### src/rtl/life_seq_ctrl_pkg.sv
// Shared Game of Life definitions: sequencer state codes, button priority and board geometry.
// Used by the sequencer, the board generator and the evolution engine.
package life_pkg;

  localparam int STATE_W = 3;

  // Board geometry shared with gen_board and the engine; L is the flattened cell count.
  localparam int W = 32;
  localparam int H = 24;
  localparam int L = W * H;

  typedef enum logic [STATE_W-1:0] {
    S_IDLE      = 3'd0,
    S_CLEAR     = 3'd1,
    S_SEED      = 3'd2,
    S_LOAD      = 3'd3,
    S_PAUSED    = 3'd4,
    S_RUN       = 3'd5,
    S_STEP_WAIT = 3'd6
  } state_e;

  typedef enum logic [2:0] {
    BTN_NONE,
    BTN_RESEED,
    BTN_PAUSE,
    BTN_STEP,
    BTN_START
  } btn_e;

  // Only the highest-priority button of a cycle survives; the rest are dropped.
  function automatic btn_e btn_pick(input logic reseed, input logic pause,
                                    input logic step, input logic start);
    if (reseed)     return BTN_RESEED;
    else if (pause) return BTN_PAUSE;
    else if (step)  return BTN_STEP;
    else if (start) return BTN_START;
    else            return BTN_NONE;
  endfunction

endpackage

### src/rtl/life_seq_ctrl_if.sv
// Sequencer-facing bundle: user buttons/speed in, generator/engine control out.
// master = the sequencer, slave = the surrounding datapath and button logic.
interface life_seq_ctrl_if #(
  parameter int GEN_W = 16
) ();
  import life_pkg::*;

  logic               btn_start;
  logic               btn_pause;
  logic               btn_step;
  logic               btn_reseed;
  logic [1:0]         speed;
  logic               gen_done;
  logic               step_ack;
  logic               gen_clr;
  logic               gen_en;
  logic               load_board;
  logic               step_req;
  logic [GEN_W-1:0]   gen_count;
  logic               running;
  logic [STATE_W-1:0] state_out;

  modport master (
    input  btn_start, btn_pause, btn_step, btn_reseed, speed, gen_done, step_ack,
    output gen_clr, gen_en, load_board, step_req, gen_count, running, state_out
  );

  modport slave (
    output btn_start, btn_pause, btn_step, btn_reseed, speed, gen_done, step_ack,
    input  gen_clr, gen_en, load_board, step_req, gen_count, running, state_out
  );

endinterface

### src/rtl/life_seq_ctrl_tick_div.sv
// Generation tick divider: counts while enabled and pulses tick on the last cycle of a
// (TICK_DIV >> speed)-cycle period; tick is combinational from the count register.
module life_tick_div #(
  parameter int TICK_DIV = 25_000_000
) (
  input  logic       clk,
  input  logic       rst,
  input  logic       clr,
  input  logic       en,
  input  logic [1:0] speed,
  output logic       tick
);

  localparam int CNT_W = (TICK_DIV > 2) ? $clog2(TICK_DIV) : 1;

  logic [CNT_W-1:0] cnt_q, cnt_d;
  logic [31:0]      limit;

  // The >= compare lets a mid-period speed-up past the new limit wrap immediately.
  always_comb begin
    limit = 32'(TICK_DIV) >> speed;
    tick  = en && ((32'(cnt_q) + 32'd1) >= limit);
    cnt_d = cnt_q;
    if (clr) begin
      cnt_d = '0;
    end else if (en) begin
      cnt_d = tick ? '0 : cnt_q + CNT_W'(1);
    end
  end

  always_ff @(posedge clk or posedge rst) begin
    if (rst) begin
      cnt_q <= '0;
    end else begin
      cnt_q <= cnt_d;
    end
  end

endmodule

### src/rtl/life_seq_ctrl.sv
// Game of Life sequencer: seeds the board, loads the engine, then schedules generation steps.
// Outputs are registered except step_req, which is decoded from state and held until step_ack.
module life_seq_ctrl
  import life_pkg::*;
#(
  parameter int TICK_DIV = 25_000_000,
  parameter int GEN_W    = 16
) (
  input logic             clk,
  input logic             rst,
  life_seq_ctrl_if.master bus
);

  state_e           state_q, state_d;
  logic             autorun_q, autorun_d;
  logic             ret_run_q, ret_run_d;
  logic             reseed_pend_q, reseed_pend_d;
  logic             seed_settle_q, seed_settle_d;
  logic             gen_clr_q, gen_clr_d;
  logic             gen_en_q, gen_en_d;
  logic             load_board_q, load_board_d;
  logic             running_q, running_d;
  logic [GEN_W-1:0] gen_count_q, gen_count_d;
  logic             tick;
  btn_e             btn;

  life_tick_div #(.TICK_DIV(TICK_DIV)) u_tick_div (
    .clk   (clk),
    .rst   (rst),
    .clr   (state_q != S_RUN),
    .en    (state_q == S_RUN),
    .speed (bus.speed),
    .tick  (tick)
  );

  always_comb begin
    state_d       = state_q;
    autorun_d     = autorun_q;
    ret_run_d     = ret_run_q;
    reseed_pend_d = reseed_pend_q;
    gen_count_d   = gen_count_q;
    seed_settle_d = 1'b0;
    btn           = btn_pick(bus.btn_reseed, bus.btn_pause, bus.btn_step, bus.btn_start);

    case (state_q)
      S_IDLE: begin
        if (btn == BTN_START) begin
          state_d   = S_CLEAR;
          autorun_d = 1'b1;
        end else if (btn == BTN_RESEED) begin
          state_d   = S_CLEAR;
          autorun_d = 1'b0;
        end
      end
      S_CLEAR: begin
        state_d       = S_SEED;
        seed_settle_d = 1'b1;
      end
      // The generator count is still settling on the first SEED cycle; its done is stale.
      S_SEED: begin
        if (!seed_settle_q && bus.gen_done) state_d = S_LOAD;
      end
      S_LOAD: begin
        gen_count_d = '0;
        autorun_d   = 1'b0;
        state_d     = autorun_q ? S_RUN : S_PAUSED;
      end
      S_PAUSED: begin
        if (btn == BTN_RESEED) begin
          state_d   = S_CLEAR;
          autorun_d = 1'b0;
        end else if (btn == BTN_START) begin
          state_d = S_RUN;
        end else if (btn == BTN_STEP) begin
          state_d   = S_STEP_WAIT;
          ret_run_d = 1'b0;
        end
      end
      S_RUN: begin
        if (btn == BTN_RESEED) begin
          state_d   = S_CLEAR;
          autorun_d = 1'b1;
        end else if (btn == BTN_PAUSE) begin
          state_d = S_PAUSED;
        end else if (tick) begin
          state_d   = S_STEP_WAIT;
          ret_run_d = 1'b1;
        end
      end
      S_STEP_WAIT: begin
        if (btn == BTN_RESEED) begin
          reseed_pend_d = 1'b1;
          autorun_d     = ret_run_q;
        end else if (btn == BTN_PAUSE) begin
          ret_run_d = 1'b0;
        end
        // Buttons only update the flags here; the request is never withdrawn before ack.
        if (bus.step_ack) begin
          gen_count_d = (&gen_count_q) ? gen_count_q : gen_count_q + GEN_W'(1);
          if (reseed_pend_d) begin
            state_d       = S_CLEAR;
            reseed_pend_d = 1'b0;
          end else begin
            state_d = ret_run_d ? S_RUN : S_PAUSED;
          end
        end
      end
      default: state_d = S_IDLE;
    endcase

    gen_clr_d    = (state_d == S_CLEAR);
    gen_en_d     = (state_d == S_SEED);
    load_board_d = (state_d == S_LOAD);
    running_d    = (state_d == S_RUN) || ((state_d == S_STEP_WAIT) && ret_run_d);
  end

  always_ff @(posedge clk or posedge rst) begin
    if (rst) begin
      state_q       <= S_IDLE;
      autorun_q     <= 1'b0;
      ret_run_q     <= 1'b0;
      reseed_pend_q <= 1'b0;
      seed_settle_q <= 1'b0;
      gen_clr_q     <= 1'b0;
      gen_en_q      <= 1'b0;
      load_board_q  <= 1'b0;
      running_q     <= 1'b0;
      gen_count_q   <= '0;
    end else begin
      state_q       <= state_d;
      autorun_q     <= autorun_d;
      ret_run_q     <= ret_run_d;
      reseed_pend_q <= reseed_pend_d;
      seed_settle_q <= seed_settle_d;
      gen_clr_q     <= gen_clr_d;
      gen_en_q      <= gen_en_d;
      load_board_q  <= load_board_d;
      running_q     <= running_d;
      gen_count_q   <= gen_count_d;
    end
  end

  assign bus.gen_clr    = gen_clr_q;
  assign bus.gen_en     = gen_en_q;
  assign bus.load_board = load_board_q;
  assign bus.step_req   = (state_q == S_STEP_WAIT);
  assign bus.gen_count  = gen_count_q;
  assign bus.running    = running_q;
  assign bus.state_out  = state_q;

endmodule

### src/flat_wrapper.sv
// flat-port wrapper written by rule: the top's interface ports become plain ports
module life_seq_ctrl_flat import life_pkg::*;
#(
  parameter int TICK_DIV = 25_000_000,
  parameter int GEN_W    = 16
)
  (clk, rst, bus_btn_start, bus_btn_pause, bus_btn_step, bus_btn_reseed, bus_speed, bus_gen_done, bus_step_ack, bus_gen_clr, bus_gen_en, bus_load_board, bus_step_req, bus_gen_count, bus_running, bus_state_out);
  life_seq_ctrl_if #(.GEN_W(GEN_W)) bus_i ();
  input logic clk;
  input logic rst;
  input wire logic [$bits(bus_i.btn_start)-1:0] bus_btn_start;
  input wire logic [$bits(bus_i.btn_pause)-1:0] bus_btn_pause;
  input wire logic [$bits(bus_i.btn_step)-1:0] bus_btn_step;
  input wire logic [$bits(bus_i.btn_reseed)-1:0] bus_btn_reseed;
  input wire logic [$bits(bus_i.speed)-1:0] bus_speed;
  input wire logic [$bits(bus_i.gen_done)-1:0] bus_gen_done;
  input wire logic [$bits(bus_i.step_ack)-1:0] bus_step_ack;
  output wire logic [$bits(bus_i.gen_clr)-1:0] bus_gen_clr;
  output wire logic [$bits(bus_i.gen_en)-1:0] bus_gen_en;
  output wire logic [$bits(bus_i.load_board)-1:0] bus_load_board;
  output wire logic [$bits(bus_i.step_req)-1:0] bus_step_req;
  output wire logic [$bits(bus_i.gen_count)-1:0] bus_gen_count;
  output wire logic [$bits(bus_i.running)-1:0] bus_running;
  output wire logic [$bits(bus_i.state_out)-1:0] bus_state_out;
  assign bus_i.btn_start = bus_btn_start;
  assign bus_i.btn_pause = bus_btn_pause;
  assign bus_i.btn_step = bus_btn_step;
  assign bus_i.btn_reseed = bus_btn_reseed;
  assign bus_i.speed = bus_speed;
  assign bus_i.gen_done = bus_gen_done;
  assign bus_i.step_ack = bus_step_ack;
  assign bus_gen_clr = bus_i.gen_clr;
  assign bus_gen_en = bus_i.gen_en;
  assign bus_load_board = bus_i.load_board;
  assign bus_step_req = bus_i.step_req;
  assign bus_gen_count = bus_i.gen_count;
  assign bus_running = bus_i.running;
  assign bus_state_out = bus_i.state_out;
  life_seq_ctrl #(.TICK_DIV(TICK_DIV), .GEN_W(GEN_W)) u_core (.clk(clk), .rst(rst), .bus(bus_i));
endmodule
### config.mk
export PLATFORM = ihp-sg13g2
export DESIGN_NAME = life_seq_ctrl_flat
export DESIGN_NICKNAME = d
export VERILOG_FILES = /design/src/rtl/life_seq_ctrl_pkg.sv /design/src/rtl/life_seq_ctrl_if.sv /design/src/rtl/life_seq_ctrl_tick_div.sv /design/src/rtl/life_seq_ctrl.sv /design/src/flat_wrapper.sv
export SDC_FILE = /design/constraint.sdc
export NUM_CORES = 1
export LEC_CHECK = 0
export ABC_AREA = 0
export BUFFER_PORTS_ARGS = -buffer_cell sg13g2_buf_2
export CELL_PAD_IN_SITES_DETAIL_PLACEMENT = 1
export CELL_PAD_IN_SITES_GLOBAL_PLACEMENT = 1
export CORE_ASPECT_RATIO = 1.5
export CORE_MARGIN = 35
export CORE_UTILIZATION = 40
export CTS_BUF_LIST = sg13g2_buf_8
export DETAILED_ROUTE_END_ITERATION = 10
export GPL_ROUTABILITY_DRIVEN = 0
export PLACE_DENSITY = 0.75
export SETUP_SLACK_MARGIN = 0.5
export SLEW_MARGIN = 20
export SYNTH_ARGS = -nofsm -noshare
export SYNTH_HDL_FRONTEND = slang
export SYNTH_SLANG_ARGS = --single-unit
### constraint.sdc
create_clock -name clk -period 2.8 [get_ports clk]
set_clock_uncertainty 0.2 [all_clocks]
set_input_delay 0.42 -clock clk [delete_from_list [all_inputs] [get_ports clk]]
set_output_delay 0.42 -clock clk [all_outputs]
set_load 0.01 [all_outputs]
### ihp-sg13g2_excerpts/config.mk
# Some lines of ihp-sg13g2/config.mk
# A value set with ?= is a default, which the design's own settings replace.
export DONT_USE_CELLS += \
sg13g2_lgcp_1 \
sg13g2_sighold \
sg13g2_slgcp_1 \
sg13g2_dfrbp_2
export CORE_MARGIN ?= 17.5
export PLACE_DENSITY ?= 0.65
export MIN_ROUTING_LAYER    ?= Metal2
export MAX_ROUTING_LAYER    ?= Metal5
### ihp-sg13g2_excerpts/tech.lef
# Some lines of ihp-sg13g2/lef/sg13g2_tech.lef
LAYER Metal2
  TYPE ROUTING ;
  DIRECTION VERTICAL ;
  PITCH 0.48 ;
  WIDTH 0.20 ;
END Metal2
LAYER Metal3
  TYPE ROUTING ;
  DIRECTION HORIZONTAL ;
  PITCH 0.42 ;
  WIDTH 0.20 ;
END Metal3
LAYER Metal4
  TYPE ROUTING ;
  DIRECTION VERTICAL ;
  PITCH 0.48 ;
  WIDTH 0.20 ;
END Metal4
LAYER Metal5
  TYPE ROUTING ;
  DIRECTION HORIZONTAL ;
  PITCH 0.42 ;
  WIDTH 0.20 ;
END Metal5
# Some lines of ihp-sg13g2/lef/sg13g2_stdcell.lef
SITE CoreSite
  CLASS CORE ;
  SIZE 0.48 BY 3.78 ;
END CoreSite
### ihp-sg13g2_excerpts/setRC.tcl
# Some lines of ihp-sg13g2/setRC.tcl
# Resistance in kohm and capacitance in pF, per um of wire. Final timing uses extracted values instead.
set_layer_rc -layer Metal2 -resistance 2.53519E-03 -capacitance 1.69121E-04
set_layer_rc -layer Metal3 -resistance 1.54329E-03 -capacitance 1.82832E-04
set_layer_rc -layer Metal4 -resistance 6.31424E-04 -capacitance 1.66454E-04
set_layer_rc -layer Metal5 -resistance 6.84051E-04 -capacitance 8.57431E-05
set_wire_rc -signal -resistance 2.07259E-03 -capacitance 1.73072E-04
set_wire_rc -clock -resistance 2.48603E-03 -capacitance 1.44812E-04
### ihp-sg13g2_excerpts/cells.lib
/* Parts of the Liberty data used for synthesis and timing (excerpt, values as in the source). It
   holds, for a selection of cell families, the type with the most instances after synthesis of run
   1. Some cells of the worst setup path after layout of run 1 are included. Some of that path's
   arcs have their delay table, with only the index points near the path's slews and loads. Where
   several tables fit an arc's edges, the slowest sets its delay; tables that set no delay on this
   path are left out. Other cells, attributes and tables are omitted. */
/* ihp-sg13g2/lib/sg13g2_stdcell_typ_1p20V_25C.lib */
library (sg13g2_stdcell_typ_1p20V_25C) {
  delay_model : table_lookup;
  capacitive_load_unit (1,pf);
  leakage_power_unit : "1pW";
  time_unit : "1ns";
  voltage_unit : "1V";
  nom_temperature : 25;
  nom_voltage : 1.2;
  operating_conditions (sg13g2_stdcell_typ_1p20V_25C) {
    process : 1;
    temperature : 25;
    voltage : 1.2;
  }
  lu_table_template (TIMING_DELAY_7x7ds1) {
    variable_1 : input_net_transition;
    variable_2 : total_output_net_capacitance;
  }
  cell (sg13g2_a21oi_1) {
    area : 9.072;
    cell_leakage_power : 114.477;
    pin (Y) {
      direction : "output";
      function : "!((A1*A2)+B1)";
    }
    pin (A1) {
      direction : "input";
      capacitance : 0.00301392;
    }
    pin (A2) {
      direction : "input";
      capacitance : 0.00304949;
    }
    pin (B1) {
      direction : "input";
      capacitance : 0.00287829;
    }
  }
  cell (sg13g2_a221oi_1) {
    area : 14.5152;
    pin (Y) {
      direction : "output";
      function : "!((A1*A2)+(B1*B2)+C1)";
      timing () {
        related_pin : "B1";
        timing_sense : negative_unate;
        timing_type : combinational;
        when : "(A1 * !A2 * B2 * !C1)";
        cell_fall (TIMING_DELAY_7x7ds1) {
          index_1 ("0.174, 0.3294, 0.6408");
          index_2 ("0.001, 0.0234");
          values ( \
            "0.0973099, 0.22022", \
            "0.125271, 0.279726", \
            "0.164035, 0.369101" \
          );
        }
      }
    }
    pin (A1) {
      direction : "input";
      capacitance : 0.00296655;
    }
    pin (A2) {
      direction : "input";
      capacitance : 0.00300247;
    }
    pin (B1) {
      direction : "input";
      capacitance : 0.00292453;
    }
    pin (B2) {
      direction : "input";
      capacitance : 0.00302059;
    }
    pin (C1) {
      direction : "input";
      capacitance : 0.0028559;
    }
  }
  cell (sg13g2_buf_4) {
    area : 14.5152;
    pin (X) {
      direction : "output";
      function : "A";
      timing () {
        related_pin : "A";
        timing_sense : positive_unate;
        timing_type : combinational;
        cell_rise (TIMING_DELAY_7x7ds1) {
          index_1 ("0.0186, 0.0966, 0.174, 0.3294");
          index_2 ("0.001, 0.0936");
          values ( \
            "0.0708627, 0.146472", \
            "0.112562, 0.189354", \
            "0.142069, 0.221334", \
            "0.186016, 0.270647" \
          );
        }
      }
    }
    pin (A) {
      direction : "input";
      capacitance : 0.00370215;
    }
  }
  cell (sg13g2_dfrbpq_1) {
    area : 48.9888;
    cell_leakage_power : 510.516;
    pin (Q) {
      direction : "output";
      function : "IQ";
      timing () {
        related_pin : "CLK";
        timing_sense : non_unate;
        timing_type : rising_edge;
        cell_rise (TIMING_DELAY_7x7ds1) {
          index_1 ("0.0186, 0.0966, 0.174");
          index_2 ("0.0234, 0.039, 0.0648");
          values ( \
            "0.221556, 0.264872, 0.336742", \
            "0.259702, 0.303134, 0.374646", \
            "0.28525, 0.328671, 0.400172" \
          );
        }
      }
    }
    pin (CLK) {
      direction : "input";
      capacitance : 0.00276968;
    }
    pin (D) {
      direction : "input";
      capacitance : 0.00141962;
    }
    pin (RESET_B) {
      direction : "input";
      capacitance : 0.00508666;
    }
    ff (IQ,IQN) {
      clear : "RESET_B'";
      clocked_on : "CLK";
      next_state : "D";
    }
  }
  cell (sg13g2_nand4_1) {
    area : 10.8864;
    pin (Y) {
      direction : "output";
      function : "!(A*B*C*D)";
      timing () {
        related_pin : "C";
        timing_sense : negative_unate;
        timing_type : combinational;
        cell_fall (TIMING_DELAY_7x7ds1) {
          index_1 ("0.0966, 0.174");
          index_2 ("0.001, 0.0234");
          values ( \
            "0.10484, 0.287102", \
            "0.122763, 0.31317" \
          );
        }
      }
    }
    pin (A) {
      direction : "input";
      capacitance : 0.00287103;
    }
    pin (B) {
      direction : "input";
      capacitance : 0.00301034;
    }
    pin (C) {
      direction : "input";
      capacitance : 0.00302907;
    }
    pin (D) {
      direction : "input";
      capacitance : 0.00299934;
    }
  }
  cell (sg13g2_nor2_2) {
    area : 10.8864;
    pin (Y) {
      direction : "output";
      function : "!(A+B)";
      timing () {
        related_pin : "B";
        timing_sense : negative_unate;
        timing_type : combinational;
        cell_rise (TIMING_DELAY_7x7ds1) {
          index_1 ("0.0186, 0.0966");
          index_2 ("0.001, 0.0234, 0.039");
          values ( \
            "0.0310609, 0.0993172, 0.144975", \
            "0.0515849, 0.133242, 0.179925" \
          );
        }
      }
    }
    pin (A) {
      direction : "input";
      capacitance : 0.00580332;
    }
    pin (B) {
      direction : "input";
      capacitance : 0.00560432;
    }
  }
  cell (sg13g2_o21ai_1) {
    area : 9.072;
    cell_leakage_power : 126.64;
    pin (Y) {
      direction : "output";
      function : "!((A1+A2)*B1)";
      timing () {
        related_pin : "A1";
        timing_sense : negative_unate;
        timing_type : combinational;
        cell_rise (TIMING_DELAY_7x7ds1) {
          index_1 ("0.0186, 0.0966, 0.174");
          index_2 ("0.001, 0.0234, 0.039");
          values ( \
            "0.0668415, 0.223627, 0.330984", \
            "0.0953483, 0.256032, 0.363672", \
            "0.113884, 0.283765, 0.391799" \
          );
        }
      }
    }
    pin (A1) {
      direction : "input";
      capacitance : 0.00337155;
    }
    pin (A2) {
      direction : "input";
      capacitance : 0.0033406;
    }
    pin (B1) {
      direction : "input";
      capacitance : 0.00320963;
    }
  }
  cell (sg13g2_or4_1) {
    area : 14.5152;
    pin (X) {
      direction : "output";
      function : "(A+B+C+D)";
      timing () {
        related_pin : "A";
        timing_sense : positive_unate;
        timing_type : combinational;
        cell_fall (TIMING_DELAY_7x7ds1) {
          index_1 ("0.0966, 0.174, 0.3294");
          index_2 ("0.001, 0.0234, 0.039");
          values ( \
            "0.21251, 0.299456, 0.341238", \
            "0.231399, 0.318971, 0.360401", \
            "0.259576, 0.349301, 0.391453" \
          );
        }
      }
    }
    pin (A) {
      direction : "input";
      capacitance : 0.00258785;
    }
    pin (B) {
      direction : "input";
      capacitance : 0.00249715;
    }
    pin (C) {
      direction : "input";
      capacitance : 0.00246439;
    }
    pin (D) {
      direction : "input";
      capacitance : 0.00238229;
    }
  }
}
# [After elaboration in Yosys (flattened, before gate mapping)]
# Index checks and enable logic that the tools add are counted.
[word_totals] ram_bits=0 romBits=0 mem_count=0 output_inout_bits=24 latch_bits=0 elab_cells=91 regBits=52 in_bits=10
[classes] multipliers=0 shifts=1 bitwise=0 n_mux=43 n_eq_ne=20 addsub=3 reduce_logical=12 div_mod_pow=0 order_cmp=1
[op_table] operator="$mux W25" count=3
[op_table] operator="$mux W3" count=15
[op_table] operator="$ge A26 B32 Y1" count=1
[op_table] operator="$mux W16" count=2
[op_table] operator="$pmux W16 S2" count=1
[op_table] operator="$shr A25 B2 Y32 const A" count=1
[op_table] operator="$add A25 B1 Y26 const B" count=1
[op_table] operator="$add A25 B1 Y25 const B" count=1
[op_table] operator="$pmux W3 S7" count=1
[op_table] operator="$mux W1" count=19
[op_table] operator="$eq A3 B2 Y1 const B" count=6
[op_table] operator="$eq A3 B3 Y1 const B" count=6
[op_table] operator="$add A16 B1 Y16 const B" count=1
[op_table] operator="$reduce_and A16 Y1" count=1
[op_table] operator="$eq A3 B1 Y1 const B" count=3
[op_table] operator="$reduce_and A3 Y1" count=2
[op_table] operator="$pmux W1 S5" count=1
[op_table] operator="$reduce_bool A5 Y1" count=1
[op_table] operator="$ne A2 B1 Y1 const B" count=2
[op_table] operator="$ne A2 B2 Y1 const B" count=2
[op_table] operator="$reduce_bool A2 Y1" count=2
[op_table] operator="$logic_and A1 B1 Y1" count=3
[op_table] operator="$logic_not A3 Y1" count=1
[op_table] operator="$ne A3 B3 Y1 const B" count=1
[op_table] operator="other kinds (3)" count=3

# [Depth between registers and ports, before layout]
# Gate-level depths: netlist of run 1.
[logic_depth] depth_word=15 mapped_depth=13 depth_no_buf=8

# [Modules after synthesis]
# A second synthesis of run 1 with hierarchy kept.
[hier_totals] hier_cells=561 area_unflattened_um2=7684.7
[by_module_without_submodules] module="life_tick_div" area_per_inst_um2=4703.9 cells_per_inst=360 seq_area_each_um2=1224.7 n_inst=1
[by_module_without_submodules] module="life_seq_ctrl" area_per_inst_um2=2980.8 cells_per_inst=201 seq_area_each_um2=1322.7 n_inst=1

# [Least setup slack after synthesis of run 1]
# OpenSTA, ideal clock, no wires.
[synth_path] kind="register to register" start="register u_core.u_tick_div.cnt_q[0]" end="register u_core.u_tick_div.cnt_q[12]" t_required_ns=2.477 path_stages_with_launch=13 path_slack_ns=0.732 t_arrival_ns=1.745 path_cell_list="dfrbpq_1 -> buf_8 -> nand4_1 -> or2_1 -> buf_4 -> nor4_2 -> xnor2_1 -> nand2_1 -> a221oi_1 -> o21ai_1 -> buf_4 -> buf_8 -> a21oi_2"
[synth_via] elab_chain_len=6
[synth_lines] item="start: declaration" line="life_seq_ctrl_tick_div.sv:16" source="logic [CNT_W-1:0] cnt_q, cnt_d;"
[synth_lines] item="start signal: assignment" line="life_seq_ctrl_tick_div.sv:35" source="cnt_q <= cnt_d;"
[synth_lines] item="$add A25 B1 Y26" line="life_seq_ctrl_tick_div.sv:22" source="tick = en && ((32'(cnt_q) + 32'd1) >= limit);"
[synth_lines] item="$ge A26 B32 Y1" line="life_seq_ctrl_tick_div.sv:22"
[synth_lines] item="$logic_and A1 B1 Y1" line="life_seq_ctrl_tick_div.sv:22"
[synth_lines] item="$mux W25 *" line="life_seq_ctrl_tick_div.sv:27" source="cnt_d = tick ? '0 : cnt_q + CNT_W'(1);"
[synth_lines] item="$mux W25 *" line="life_seq_ctrl_tick_div.sv:26" source="end else if (en) begin"
[synth_lines] item="$mux W25 *" line="life_seq_ctrl_tick_div.sv:24" source="if (clr) begin"
[synth_lines] item="via u_core.u_tick_div.cnt_d[12]" line="life_seq_ctrl_tick_div.sv:16"
# Mark *: on every way through the listed nets, which the timed path passes. The rest lies on a longest branch. The select of a mux whose other input is x is not followed.
# A chain may end at the register's enable or synchronous reset.

# [Worst setup path after layout of run 1]
[layout_path] start="register u_core.u_tick_div.cnt_q[1]" end="register u_core.u_tick_div.cnt_q[1]"
# The elaborated chain is that of the path after synthesis.

# [The excerpt's cells in the synthesized netlist of run 1]
[synth_cells_by_type] cell_type="dfrbpq_1" count=52 total_area_um2=2547.4
[synth_cells_by_type] cell_type="o21ai_1" count=47 total_area_um2=426.4
[synth_cells_by_type] cell_type="a21oi_1" count=46 total_area_um2=417.3
[synth_cells_by_type] cell_type="nand4_1" count=16 total_area_um2=174.2
[synth_cells_by_type] cell_type="a221oi_1" count=11 total_area_um2=159.7
[synth_cells_by_type] cell_type="buf_4" count=3 total_area_um2=43.5
[synth_cells_by_type] cell_type="or4_1" count=2 total_area_um2=29.0
[synth_cells_by_type] cell_type="nor2_2" count=1 total_area_um2=10.9
[synth_cells_by_type] cell_type="types not in the excerpt (24)" count=299 total_area_um2=2895.4
[synth_cells_by_type] cell_type="all cells" count=477 total_area_um2=6703.9

# [Cell delays on the worst setup path of the routed design of run 1]
# Loads are pin plus wire capacitance. Wire resistance can move a delay away from a plain table lookup.
[layout_launch] kind="register to register" launch_clk_at_ns=0.1764
[layout_arcs] cell_type="dfrbpq_1" pins="CLK->Q" edges="rise->rise" input_wire_delay_ns=0.0000 input_transition_ns=0.0307 fanout=5 output_load_pF=0.0257 arc_delay_ns=0.2336
[layout_arcs] cell_type="nand4_1" pins="C->Y" edges="rise->fall" input_wire_delay_ns=0.0002 input_transition_ns=0.1100 fanout=1 output_load_pF=0.0036 arc_delay_ns=0.1292
[layout_arcs] cell_type="buf_2" pins="A->X" edges="fall->fall" input_wire_delay_ns=0.0000 input_transition_ns=0.0837 fanout=2 output_load_pF=0.0135 arc_delay_ns=0.1083
[layout_arcs] cell_type="buf_1" pins="A->X" edges="fall->fall" input_wire_delay_ns=0.0001 input_transition_ns=0.0344 fanout=2 output_load_pF=0.0109 arc_delay_ns=0.0838
[layout_arcs] cell_type="nor2_2" pins="B->Y" edges="fall->rise" input_wire_delay_ns=0.0001 input_transition_ns=0.0426 fanout=2 output_load_pF=0.0112 arc_delay_ns=0.0702
[layout_arcs] cell_type="buf_2" pins="A->X" edges="rise->rise" input_wire_delay_ns=0.0002 input_transition_ns=0.0649 fanout=5 output_load_pF=0.0313 arc_delay_ns=0.1245
[layout_arcs] cell_type="a221oi_1" pins="A2->Y" edges="rise->fall" input_wire_delay_ns=0.0010 input_transition_ns=0.0737 fanout=1 output_load_pF=0.0080 arc_delay_ns=0.1109
[layout_arcs] cell_type="or4_1" pins="A->X" edges="fall->fall" input_wire_delay_ns=0.0001 input_transition_ns=0.1127 fanout=1 output_load_pF=0.0050 arc_delay_ns=0.2320
[layout_arcs] cell_type="a221oi_1" pins="C1->Y" edges="fall->rise" input_wire_delay_ns=0.0000 input_transition_ns=0.0473 fanout=1 output_load_pF=0.0108 arc_delay_ns=0.1449
[layout_arcs] cell_type="a221oi_1" pins="B1->Y" edges="rise->fall" input_wire_delay_ns=0.0002 input_transition_ns=0.1960 fanout=2 output_load_pF=0.0087 arc_delay_ns=0.1448
[layout_arcs] cell_type="o21ai_1" pins="A1->Y" edges="fall->rise" input_wire_delay_ns=0.0001 input_transition_ns=0.1139 fanout=2 output_load_pF=0.0072 arc_delay_ns=0.1442
[layout_arcs] cell_type="buf_4" pins="A->X" edges="rise->rise" input_wire_delay_ns=0.0000 input_transition_ns=0.1150 fanout=6 output_load_pF=0.0405 arc_delay_ns=0.1522
[layout_arcs] cell_type="buf_4" pins="A->X" edges="rise->rise" input_wire_delay_ns=0.0008 input_transition_ns=0.0578 fanout=8 output_load_pF=0.0489 arc_delay_ns=0.1309
[layout_arcs] cell_type="a21oi_1" pins="A2->Y" edges="rise->fall" input_wire_delay_ns=0.0007 input_transition_ns=0.0641 fanout=1 output_load_pF=0.0026 arc_delay_ns=0.0677
[layout_path_end] t_arrival_ns=2.0573 t_required_ns=2.6555 path_slack_ns=0.5982

==> results of run 1 <==
[layer usage]
layer	up-vias	share of wire [%]	track usage (%)
Metal5	-	0	0
Metal1	1842	-	-
Metal3	133	36	6.40
Metal4	0	6.1	0.320
Metal2	1770	58	15.0
[metrics by stage]
step                      total power [mW]  area [um^2]
after floorplan                       1.54         6700
after global placement                1.68         6800
after detailed placement              1.69         6800
after CTS                             2.13         7190
after global routing                  2.23         7380
final                                 2.13         7380
[critical path, cell delays in order (launching register included)]
cell	delay, ns
dfrbpq_1	0.23
nand4_1	0.13
buf_2	0.11
buf_1	0.08
nor2_2	0.07
buf_2	0.12
a221oi_1	0.11
or4_1	0.23
a221oi_1	0.14
a221oi_1	0.14
o21ai_1	0.14
buf_4	0.15
buf_4	0.13
a21oi_1	0.07
[power breakdown]
| part | switching [mW] | internal, mW | total (mW) |
|---|---|---|---|
| Clock | 0.193 | 0.241 | 0.434 |
| Sequential | 0.0777 | 1.16 | 1.24 |
| Combinational | 0.280 | 0.171 | 0.451 |
| Total | 0.550 | 1.57 | 2.13 |
[cell type report]
cell class | count | area, um^2
multi-input combinational | 349 | 3560
timing repair buffer | 104 | 858
sequential | 52 | 2560
inverter | 29 | 158
fill | 1214 | 8990
clock buffer | 9 | 212
clock inverter | 4 | 21.8
[worst paths after layout]
path	cells after the start	end	startpoint	slack (ns)
hold / removal	2	u_core.reseed_pend_q$_DFFE_PP0P_	u_core.reseed_pend_q$_DFFE_PP0P_	0.08
setup / recovery	13	u_core.u_tick_div.cnt_q[1]$_DFF_PP0_	u_core.u_tick_div.cnt_q[1]$_DFF_PP0_	0.60
min in group asynchronous	2	u_core.bus.gen_count[6]$_DFFE_PP0P_	rst	0.40
max in group asynchronous	4	u_core.u_tick_div.cnt_q[12]$_DFF_PP0_	rst	1.47
hold reg to reg	2	u_core.reseed_pend_q$_DFFE_PP0P_	u_core.reseed_pend_q$_DFFE_PP0P_	0.08
setup reg to reg	13	u_core.u_tick_div.cnt_q[1]$_DFF_PP0_	u_core.u_tick_div.cnt_q[1]$_DFF_PP0_	0.60
[timing repair]
action	4_1_cts	5_1_grt
endpoints found under the hold margin	0	0
endpoints found under the setup margin	36	38
gates resized for setup	4	22
hold buffers	0	0
pin swaps	14	12
setup buffers	18	16
[synth_stat cells (3+ instances only)]
cell type / number / area [um^2]
dfrbpq_1: 52 / 2550
o21ai_1: 47 / 426
a21oi_1: 46 / 417
nand2_1: 41 / 298
nor2_1: 38 / 276
inv_1: 29 / 158
buf_1: 26 / 189
nand3_1: 20 / 181
xnor2_1: 17 / 247
nand4_1: 16 / 174
nor3_1: 16 / 145
buf_2: 12 / 109
a21oi_2: 11 / 160
a221oi_1: 11 / 160
nand2b_1: 11 / 99.8
nor4_1: 10 / 109
a22oi_1: 9 / 97.6
and2_1: 9 / 81.6
a21o_1: 7 / 88.9
mux2_1: 7 / 127
xor2_1: 7 / 102
and3_1: 6 / 76.2
buf_8: 6 / 142
and4_1: 4 / 58.1
nand3b_1: 4 / 50.8
or2_1: 4 / 36.3
buf_4: 3 / 43.5
[state kept, by name, indices dropped and copies added, names as in the netlist]
register and flops:
u_core.bus.running 1, u_core.ret_run_q 1, u_core.u_tick_div.cnt_q 25, u_core.bus.gen_clr 1, u_core.bus.gen_en 1, u_core.bus.gen_count 16
u_core.autorun_q 1, u_core.bus.state_out 3, u_core.seed_settle_q 1, u_core.reseed_pend_q 1, u_core.bus.load_board 1
[cells by family (layout without fill, tap and decap cells)]
kind of cell              count (synthesis)  after routing
and+or+nand+nor                         187            187
AOI/OAI and AO/OA                       131            131
buffers and inverters                    76            146
DFF                                      52             52
xor gates and xnor gates                 24             24
muxes                                     7              7
==> qor.txt, run 1 <==
Die ar.: 40200 um^2
CTS tree: built
H-tree levels: 3
Worst-Skew Late Latency: 0.18 ns
Global-route wire length before repair: 24300 um
GRT Util Overall: 5.17%
Min Tclk post-route: 2.20 ns
Worst-path fanout max: 8
Initial DRC count: 237
IO Count: 34
Antenna fix cells: 0
Critical Path AT: 2.06 ns
Metal4 WL: 965 um
CTS clock-pin slew for the worst setup and hold paths: 0.03 ns
CP Class: flip-flop to flip-flop
Worst slew pin tran: 0.256 ns
Avg Vias per Cell: 6.85
HPWL after DPL: 12000 um
Synth-to-layout area growth: 10.0%
Num CTS Buffers: 9
Worst hold slack: 0.0848 ns
Max Cap Violations: 0
Library cells used by synthesis: 32
Non-filler cells, final: 547
Status: finished, final reports clean
Routed WL: 15700 um
CP startpoint kind: flip-flop
Initial antenna violation count: 0
Cell Pwr Density: 288 nW/um^2
Site Rows: 41
Final nets: 555
Slew Limit Fails: 0
Final Util: 45.1%
Post-synth top flop: dfrbpq_1
Root buf cell: buf_8
Xor/xnor share of the synthesized area: 5.20%
Dpl cells: 500
DRC Markers: 0
Fmax: 454 MHz
Metal3 WL: 5600 um
CP required: 2.66 ns
Hold Path Class: flip-flop to flip-flop
YS warnings: 1
Post-DRT Antenna Nets: 0
Most frequent cells in the layout: 56 x buf_1, 47 x o21ai_1, 46 x a21oi_1, 45 x buf_2, 43 x dfrbpq_1
Multiplexer share of the synthesized area: 1.89%
Largest net degree at the start of global routing: 9
Syn nets: 487
Leak: 535 nW
Mapped Area: 6700 um^2
Setup violators final: 0
Routed via count: 3745
Synth Register Bits: 52
Slew margin rel.: 89.8%
Sequential area share after synthesis: 38.0%
Clock sinks: 52
Worst IR Drop VDD: 2.55 mV
Effective utilization at floorplan: 41.0%
Setup crit end kind: flip-flop
Max-fanout violation count: 0
Simple-Gate Fraction of Synth Area: 25.2%
Ratio of cells with drive above 1 in the final layout: 15.9%
Cells after Synth: 477
Final hold vios: 0
Pre-CTS worst setup slack: 0.223 ns
Vias in the first global route: 3661
Metal2 Wirelength: 9130 um
Compound-gate portion of the synthesized area: 20.1%
Wire length per cell: 28.7 um
RSZ-0062 raised after global routing: false
I/O Buffers: 33
Mapped Avg Cell Area: 14.1 um^2
Final Cycle Share: 78.6%
CTS Buffer Depth: 2
Fin Setup TNS: 0 ns
Tapcell Cnt: 0
GRT overflow: 0
DR pass1 iterations: 4
Slack of the critical path: 0.598 ns
Horiz. Die Dim: 176 um
Most common cell after layout, fill and taps aside: buf_1
Die height: 229 um
Core area: 16400 um^2
Largest family of logic cells by synthesized area: simple AND/OR/NAND/NOR gates
No activity file was read; power rests on OpenSTA's default activity.
==> inputs of run 2 (changes only) <==
==> constraint.sdc (replaced) <==
create_clock -name clk -period 2.2 [get_ports clk]
set_clock_uncertainty 0.2 [all_clocks]
set_input_delay 0.33 -clock clk [delete_from_list [all_inputs] [get_ports clk]]
set_output_delay 0.33 -clock clk [all_outputs]
set_load 0.01 [all_outputs]
==> run 2 against run 1 <==
Via count up 8.3%. Sequential power up 26%. Wire length up 9.2%. Critical path type unchanged. Critical endpoint is now u_core.u_tick_div.cnt_q[23]$_DFF_PP0_.
==> qor.txt, run 2 (synthesized netlist as in run 1, its figures left out) <==
RSZ-0062 raised after global routing: true
Reg2Reg Setup Slack: 0.11 ns
Worst IR Drop VDD: 2.61 mV
Ratio of cells with drive above 1 in the final layout: 23.4%
Vias in the first global route: 3821
HPWL after DPL: 11900 um
Most common cell after layout, fill and taps aside: buf_1
CP Class: flip-flop to flip-flop
Multi-input combinational cell area: 3670 um^2
Hold Path Class: flip-flop to flip-flop
Setup violators final: 0
Worst slew pin tran: 0.261 ns
Max Cap Violations: 0
Final hold vios: 0
DP Area: 7180 um^2
Worst R2R Start: u_core.u_tick_div.cnt_q[2]$_DFF_PP0_
Fmax: 479 MHz
Status: finished, final reports clean
GRT Util Overall: 5.58%
CP required: 2.06 ns
Num CTS Buffers: 9
Min-delay src: u_core.reseed_pend_q$_DFFE_PP0P_
Hold Path Stages: 2
Slew Limit Fails: 0
DR pass1 iterations: 4
CTS tree: built
Routed via count: 4057
Leak: 478 nW
Effective utilization at floorplan: 41.0%
Initial antenna violation count: 0
Site Rows: 41
Wire length per cell: 27.5 um
Worst-Skew Late Latency: 0.19 ns
Cell Pwr Density: 343 nW/um^2
Largest net degree at the start of global routing: 9
Synth-to-layout area growth: 24.1%
Avg Vias per Cell: 6.51
Gate power share: 25.0%
Worst-path fanout max: 6
Worst R2R Path Depth: 13
Pre-CTS worst setup slack: -0.0603 ns
Antenna fix cells: 0
Routed WL: 17100 um
Initial DRC count: 213
Die ar.: 40200 um^2
Max-fanout violation count: 0
Most frequent cells in the layout: 97 x buf_1, 62 x buf_2, 47 x o21ai_1, 39 x dfrbpq_1, 38 x nand2_1
Setup crit end kind: flip-flop
Global-route wire length before repair: 25900 um
Worst R2R End: u_core.u_tick_div.cnt_q[23]$_DFF_PP0_
Worst hold slack: 0.0932 ns
Fill cell count: 1197
Root buf cell: buf_8
Slack of the critical path: 0.113 ns
Post-DRT Antenna Nets: 0
Slew margin rel.: 89.6%
Hold Path End: u_core.reseed_pend_q$_DFFE_PP0P_
IO Count: 34
Clock network power share: 20.4%
CP startpoint kind: flip-flop
Clock sinks: 52
Net load switching power: 764 uW
Largest Register: u_core.u_tick_div.cnt_q
Core area: 16400 um^2
Switching share of power: 26.7%
Final Cycle Share: 94.9%
Max incr delay on CP: 0.21 ns
Pint: 2.09 mW
Critical Path AT: 1.95 ns
Tapcell Cnt: 0
Die height: 229 um
GRT overflow: 0
Horiz. Die Dim: 176 um
I/O Buffers: 33
Reg area: 2570 um^2
H-tree levels: 3
Slowest cell on the critical path: a221oi_1
DRC Markers: 0
Final nets: 628
CTS Buffer Depth: 2
Final Cell Area: 8320 um^2
Min Tclk post-route: 2.09 ns
CTS clock-pin slew for the worst setup and hold paths: 0.03 ns
Reg power frac: 54.6%
Crit-path cells: nand4_1, buf_2, or2_2, buf_4, buf_8, nor4_2, a221oi_1, a221oi_1, a221oi_1, o21ai_1, buf_2, buf_2, a21oi_1
Max reg flops: 25
-- run 2: cell count changes in the layout (fill, tap and decap cells not counted), sizes merged --
cell	previous run	this run
buf	113	186
inv	33	36
-- run 2: how the worst max path moves through the flow --
stage                                     startpoint                                     to  slack (ns)  cells past startpoint
3_5_place_dp    u_core.u_tick_div.cnt_q[0]$_DFF_PP0_  u_core.u_tick_div.cnt_q[22]$_DFF_PP0_       -0.06                     11
6_report        u_core.u_tick_div.cnt_q[2]$_DFF_PP0_  u_core.u_tick_div.cnt_q[23]$_DFF_PP0_        0.11                     13
4_1_cts         u_core.u_tick_div.cnt_q[1]$_DFF_PP0_  u_core.u_tick_div.cnt_q[20]$_DFF_PP0_        0.19                     11
2_1_floorplan   u_core.u_tick_div.cnt_q[0]$_DFF_PP0_  u_core.u_tick_div.cnt_q[12]$_DFF_PP0_        0.14                     12
3_3_place_gp    u_core.u_tick_div.cnt_q[0]$_DFF_PP0_  u_core.u_tick_div.cnt_q[22]$_DFF_PP0_        0.03                     11
5_1_grt        u_core.u_tick_div.cnt_q[12]$_DFF_PP0_  u_core.u_tick_div.cnt_q[22]$_DFF_PP0_      -0.001                     16
-- run 2: metal layers --
metal	wire length, um	up-vias	GRT usage (%)
Metal1	-	1999	-
Metal3	6250	146	6.83
Metal5	0	-	0
Metal4	1050	0	0.0331
Metal2	9830	1912	16.6
-- run 2: through the flow --
stage	utilization [%]	power [mW]	cells	setup TNS, ns
2_1_floorplan	-	1.99	477	0
3_3_place_gp	43.9	2.18	534	0
3_5_place_dp	43.9	2.20	534	-0.864
4_1_cts	49.0	2.84	596	0
5_1_grt	50.9	3.00	623	-0.00130
6_report	50.9	2.86	623	0
-- run 2: power groups by stage --
stage | logic [mW] | registers (mW) | clock network (mW)
2_1_floorplan | 0.421 | 1.56 | 0
3_3_place_gp | 0.602 | 1.58 | 0
3_5_place_dp | 0.617 | 1.58 | 0
4_1_cts | 0.692 | 1.56 | 0.589
5_1_grt | 0.797 | 1.57 | 0.625
6_report | 0.715 | 1.56 | 0.581
-- run 2: layout make-up --
cell class / instances / area share (%)
Multi-Input combinational cell: 349 / 44.0
Sequential cell: 52 / 30.9
Timing Repair Buffer: 177 / 20.1
Clock buffer: 9 / 2.55
Inverter: 29 / 1.92
Clock inverter: 7 / 0.458
-- run 2: worst max-delay path: cells and delay by family, from the launching register on --
family	cells	cell delay, ns
AO/OA/AOI/OAI	5	0.67
buffers and inverters	5	0.53
AND/OR/NAND/NOR	3	0.37
flip-flops	1	0.19
-- run 2: timing repair --
item	CTS	global route
pin swaps	39	24
hold buffers	0	0
setup buffers	46	27
resized for setup	51	28
setup endpoints to repair	46	48
==> inputs of run 3 (changes only) <==
--- a/config.mk
+++ b/config.mk
@@ -15,9 +15,10 @@
 export CTS_BUF_LIST = sg13g2_buf_8
 export DETAILED_ROUTE_END_ITERATION = 10
 export GPL_ROUTABILITY_DRIVEN = 0
-export PLACE_DENSITY = 0.75
+export PLACE_DENSITY = 0.74
 export SETUP_SLACK_MARGIN = 0.5
 export SLEW_MARGIN = 20
 export SYNTH_ARGS = -nofsm -noshare
 export SYNTH_HDL_FRONTEND = slang
+export SYNTH_HIERARCHICAL = 1
 export SYNTH_SLANG_ARGS = --single-unit
==> run 3 against run 2 <==
The run now ends with negative setup slack unresolved. Cell area rose by 14%. Critical endpoint is now u_core/bus.running$_DFF_PP0_. Area after synthesis rose by 15%. Core utilization decreased by 0.33 points. Synthesized cell count increased by 18%. Global-route usage grew 0.67 points. Clock power shrank 3%. Via count rose by 24%. Setup slack got worse by 0.29 ns. Wire length up 27%.
==> qor.txt, run 3 <==
Hold Path Class: flip-flop to flip-flop
Mapped Area: 7690 um^2
Cell Pwr Density: 278 nW/um^2
RSZ-0062 raised after global routing: true
YS warnings: 5
Cts hold-fix bufs: 0
Crit-path cells: and4_1, and4_2, xor2_1, a221oi_1, or4_1, a221oi_1, nand2b_2, a21o_1, and4_2, inv_2, a221oi_1, a21o_1
Crit path top cell by count: a221oi_1
Status: complete, but fails checks
Slowest cell on the critical path: dfrbpq_1
Cells after Synth: 561
Worst-path fanout max: 3
Synth Register Bits: 52
CTS Buffer Depth: 2
Most common cell after layout, fill and taps aside: buf_1
CTS tree: built
Initial DRC count: 305
Max Cap Violations: 0
Synth-to-layout area growth: 23.3%
Most frequent cells in the layout: 120 x buf_1, 66 x o21ai_1, 62 x buf_2, 46 x dfrbpq_1, 40 x nand2_1
Slew Limit Fails: 0
Syn nets: 571
Vias in the first global route: 4628
Die ar.: 43900 um^2
Core area: 18800 um^2
Final Cycle Share: 108%
Worst slew pin tran: 0.306 ns
Slack of the critical path: -0.175 ns
Final hold vios: 0
I/O Buffers: 33
H-tree levels: 3
Site Rows: 44
HPWL after DPL: 15900 um
Horiz. Die Dim: 183 um
Avg Vias per Cell: 6.89
Worst IR Drop VDD: 10.6 mV
Synth area leaders: dfrbpq_1 33%, o21ai_1 7.8%, buf_8 4.3%, nor3_1 4.2%, nand2_1 4.2%
DRC Markers: 0
CP startpoint kind: flip-flop
Wire length per cell: 29.9 um
Mapped Avg Cell Area: 13.7 um^2
Synth top area share: 33.1%
Root buf cell: buf_8
Setup crit end kind: flip-flop
Largest Register: u_core/u_tick_div/cnt_q
Clock sinks: 52
CP Class: flip-flop to flip-flop
Leak: 546 nW
DP Area: 8420 um^2
Max incr delay on CP: 0.22 ns
Sequential area share after synthesis: 33.1%
Global-route wire length before repair: 32300 um
Yosys top cell by area: dfrbpq_1
Effective utilization at floorplan: 41.0%
CP required: 2.06 ns
GRT overflow: 0
Library cells used by synthesis: 36
Max-fanout violation count: 0
Critical Path AT: 2.24 ns
Ratio of cells with drive above 1 in the final layout: 20.6%
IO Count: 34
Final Util: 50.5%
Failing checks: negative setup slack
Num CTS Buffers: 9
Routed WL: 21800 um
Most common cell in the netlist: o21ai_1
Final Cell Area: 9480 um^2
Largest net degree at the start of global routing: 9
CTS clock-pin slew for the worst setup and hold paths: 0.03 ns
Worst hold slack: 0.101 ns
Antenna fix cells: 0
GRT Util Overall: 6.25%
Routed via count: 5018
Setup violators final: 12
Fmax: 421 MHz
Die height: 240 um
Post-DRT Antenna Nets: 0
Most frequent cells after synthesis: 66 x o21ai_1, 52 x dfrbpq_1, 44 x nand2_1
Post-synth top flop: dfrbpq_1
Min Tclk post-route: 2.38 ns
Tapcell Cnt: 0
Final nets: 736
Slew margin rel.: 87.8%
Max reg flops: 25
Initial antenna violation count: 0
DR pass1 iterations: 4
Worst-Skew Late Latency: 0.18 ns
==> run 3: changes by cell type in the layout (fill, tap and decap cells not counted), moves of 7 or more <==
cell	previous run	this run
xor2_1	7	18
nand3b_1	4	12
and2_1	5	15
nor2b_1	2	17
a21oi_1	34	24
a21oi_2	23	5
dfrbpq_2	13	6
nor3_2	3	28
a22oi_1	9	28
buf_1	97	120
dfrbpq_1	39	46
o21ai_1	47	66
==> run 3: worst paths after layout <==
path,endpoint,slack [ns],cells after the start,start
setup / recovery,u_core/bus.running$_DFF_PP0_,-0.18,12,u_core/u_tick_div/cnt_q[1]$_DFFE_PP0P_
hold / removal,u_core/reseed_pend_q$_DFFE_PP0P_,0.10,2,u_core/reseed_pend_q$_DFFE_PP0P_
setup reg to reg,u_core/bus.running$_DFF_PP0_,-0.18,12,u_core/u_tick_div/cnt_q[1]$_DFFE_PP0P_
hold reg to reg,u_core/reseed_pend_q$_DFFE_PP0P_,0.10,2,u_core/reseed_pend_q$_DFFE_PP0P_
max in group asynchronous,u_core/ret_run_q$_DFF_PP0_,1.04,4,rst
min in group asynchronous,u_core/bus.gen_count[10]$_DFFE_PP0P_,0.30,2,rst
==> run 3: layout make-up <==
type	instances	area (um^2)
fillers	1390	9280
repair buffers	196	1860
inverters	37	209
clock buffers	9	212
flip-flops and latches	52	2560
clock inverters	4	21.8
multi-input cells	430	4610
==> run 3: what timing repair did <==
| item | 4_1_cts | 5_1_grt |
|---|---|---|
| endpoints found under the hold margin | 0 | 0 |
| pin swaps | 57 | 31 |
| gates cloned | 0 | 0 |
| setup buffers | 14 | 16 |
| gates resized for setup | 76 | 17 |
| setup endpoints to repair | 39 | 36 |
==> run 3: power breakdown <==
part | internal, mW | switching [mW]
combinational | 0.228 | 0.389
clock | 0.307 | 0.256
sequential | 1.41 | 0.0474
==> run 3: metal layers <==
| layer | vias to the layer above | wire [um] | track usage (%) |
|---|---|---|---|
| Metal5 | - | 0 | 0 |
| Metal4 | 0 | 1610 | 0.256 |
| Metal3 | 221 | 7690 | 7.75 |
| Metal2 | 2421 | 12500 | 18.1 |
| Metal1 | 2376 | - | - |
==> run 3: logic make-up after synthesis <==
| group | after synthesis | synth area share, % |
|---|---|---|
| muxes | 5 | 1.18 |
| DFF | 52 | 33.1 |
| buffers and inverters | 79 | 10.4 |
| and+or+nand+nor | 257 | 31.7 |
| AOI/OAI and AO/OA | 137 | 17.7 |
| xor gates and xnor gates | 31 | 5.86 |
==> run 3: stage by stage <==
step	setup WS, ns	cells	TNS [ns]	power (mW)
2_1_floorplan	-0.191	561	-0.617	1.85
3_3_place_gp	-0.0889	685	-0.307	2.01
3_5_place_dp	-0.153	685	-1.31	2.04
4_1_cts	-0.0870	712	-0.310	2.61
5_1_grt	-0.306	728	-4.66	2.74
6_report	-0.175	728	-0.838	2.64
==> run 3: worst max-delay path, delay by kind of cell (launching register included) <==
family | cells | cell delay [ns]
xor+xnor | 1 | 0.13
buf+inv | 1 | 0.04
compound gates | 5 | 0.67
simple gates | 5 | 0.99
flops | 1 | 0.22
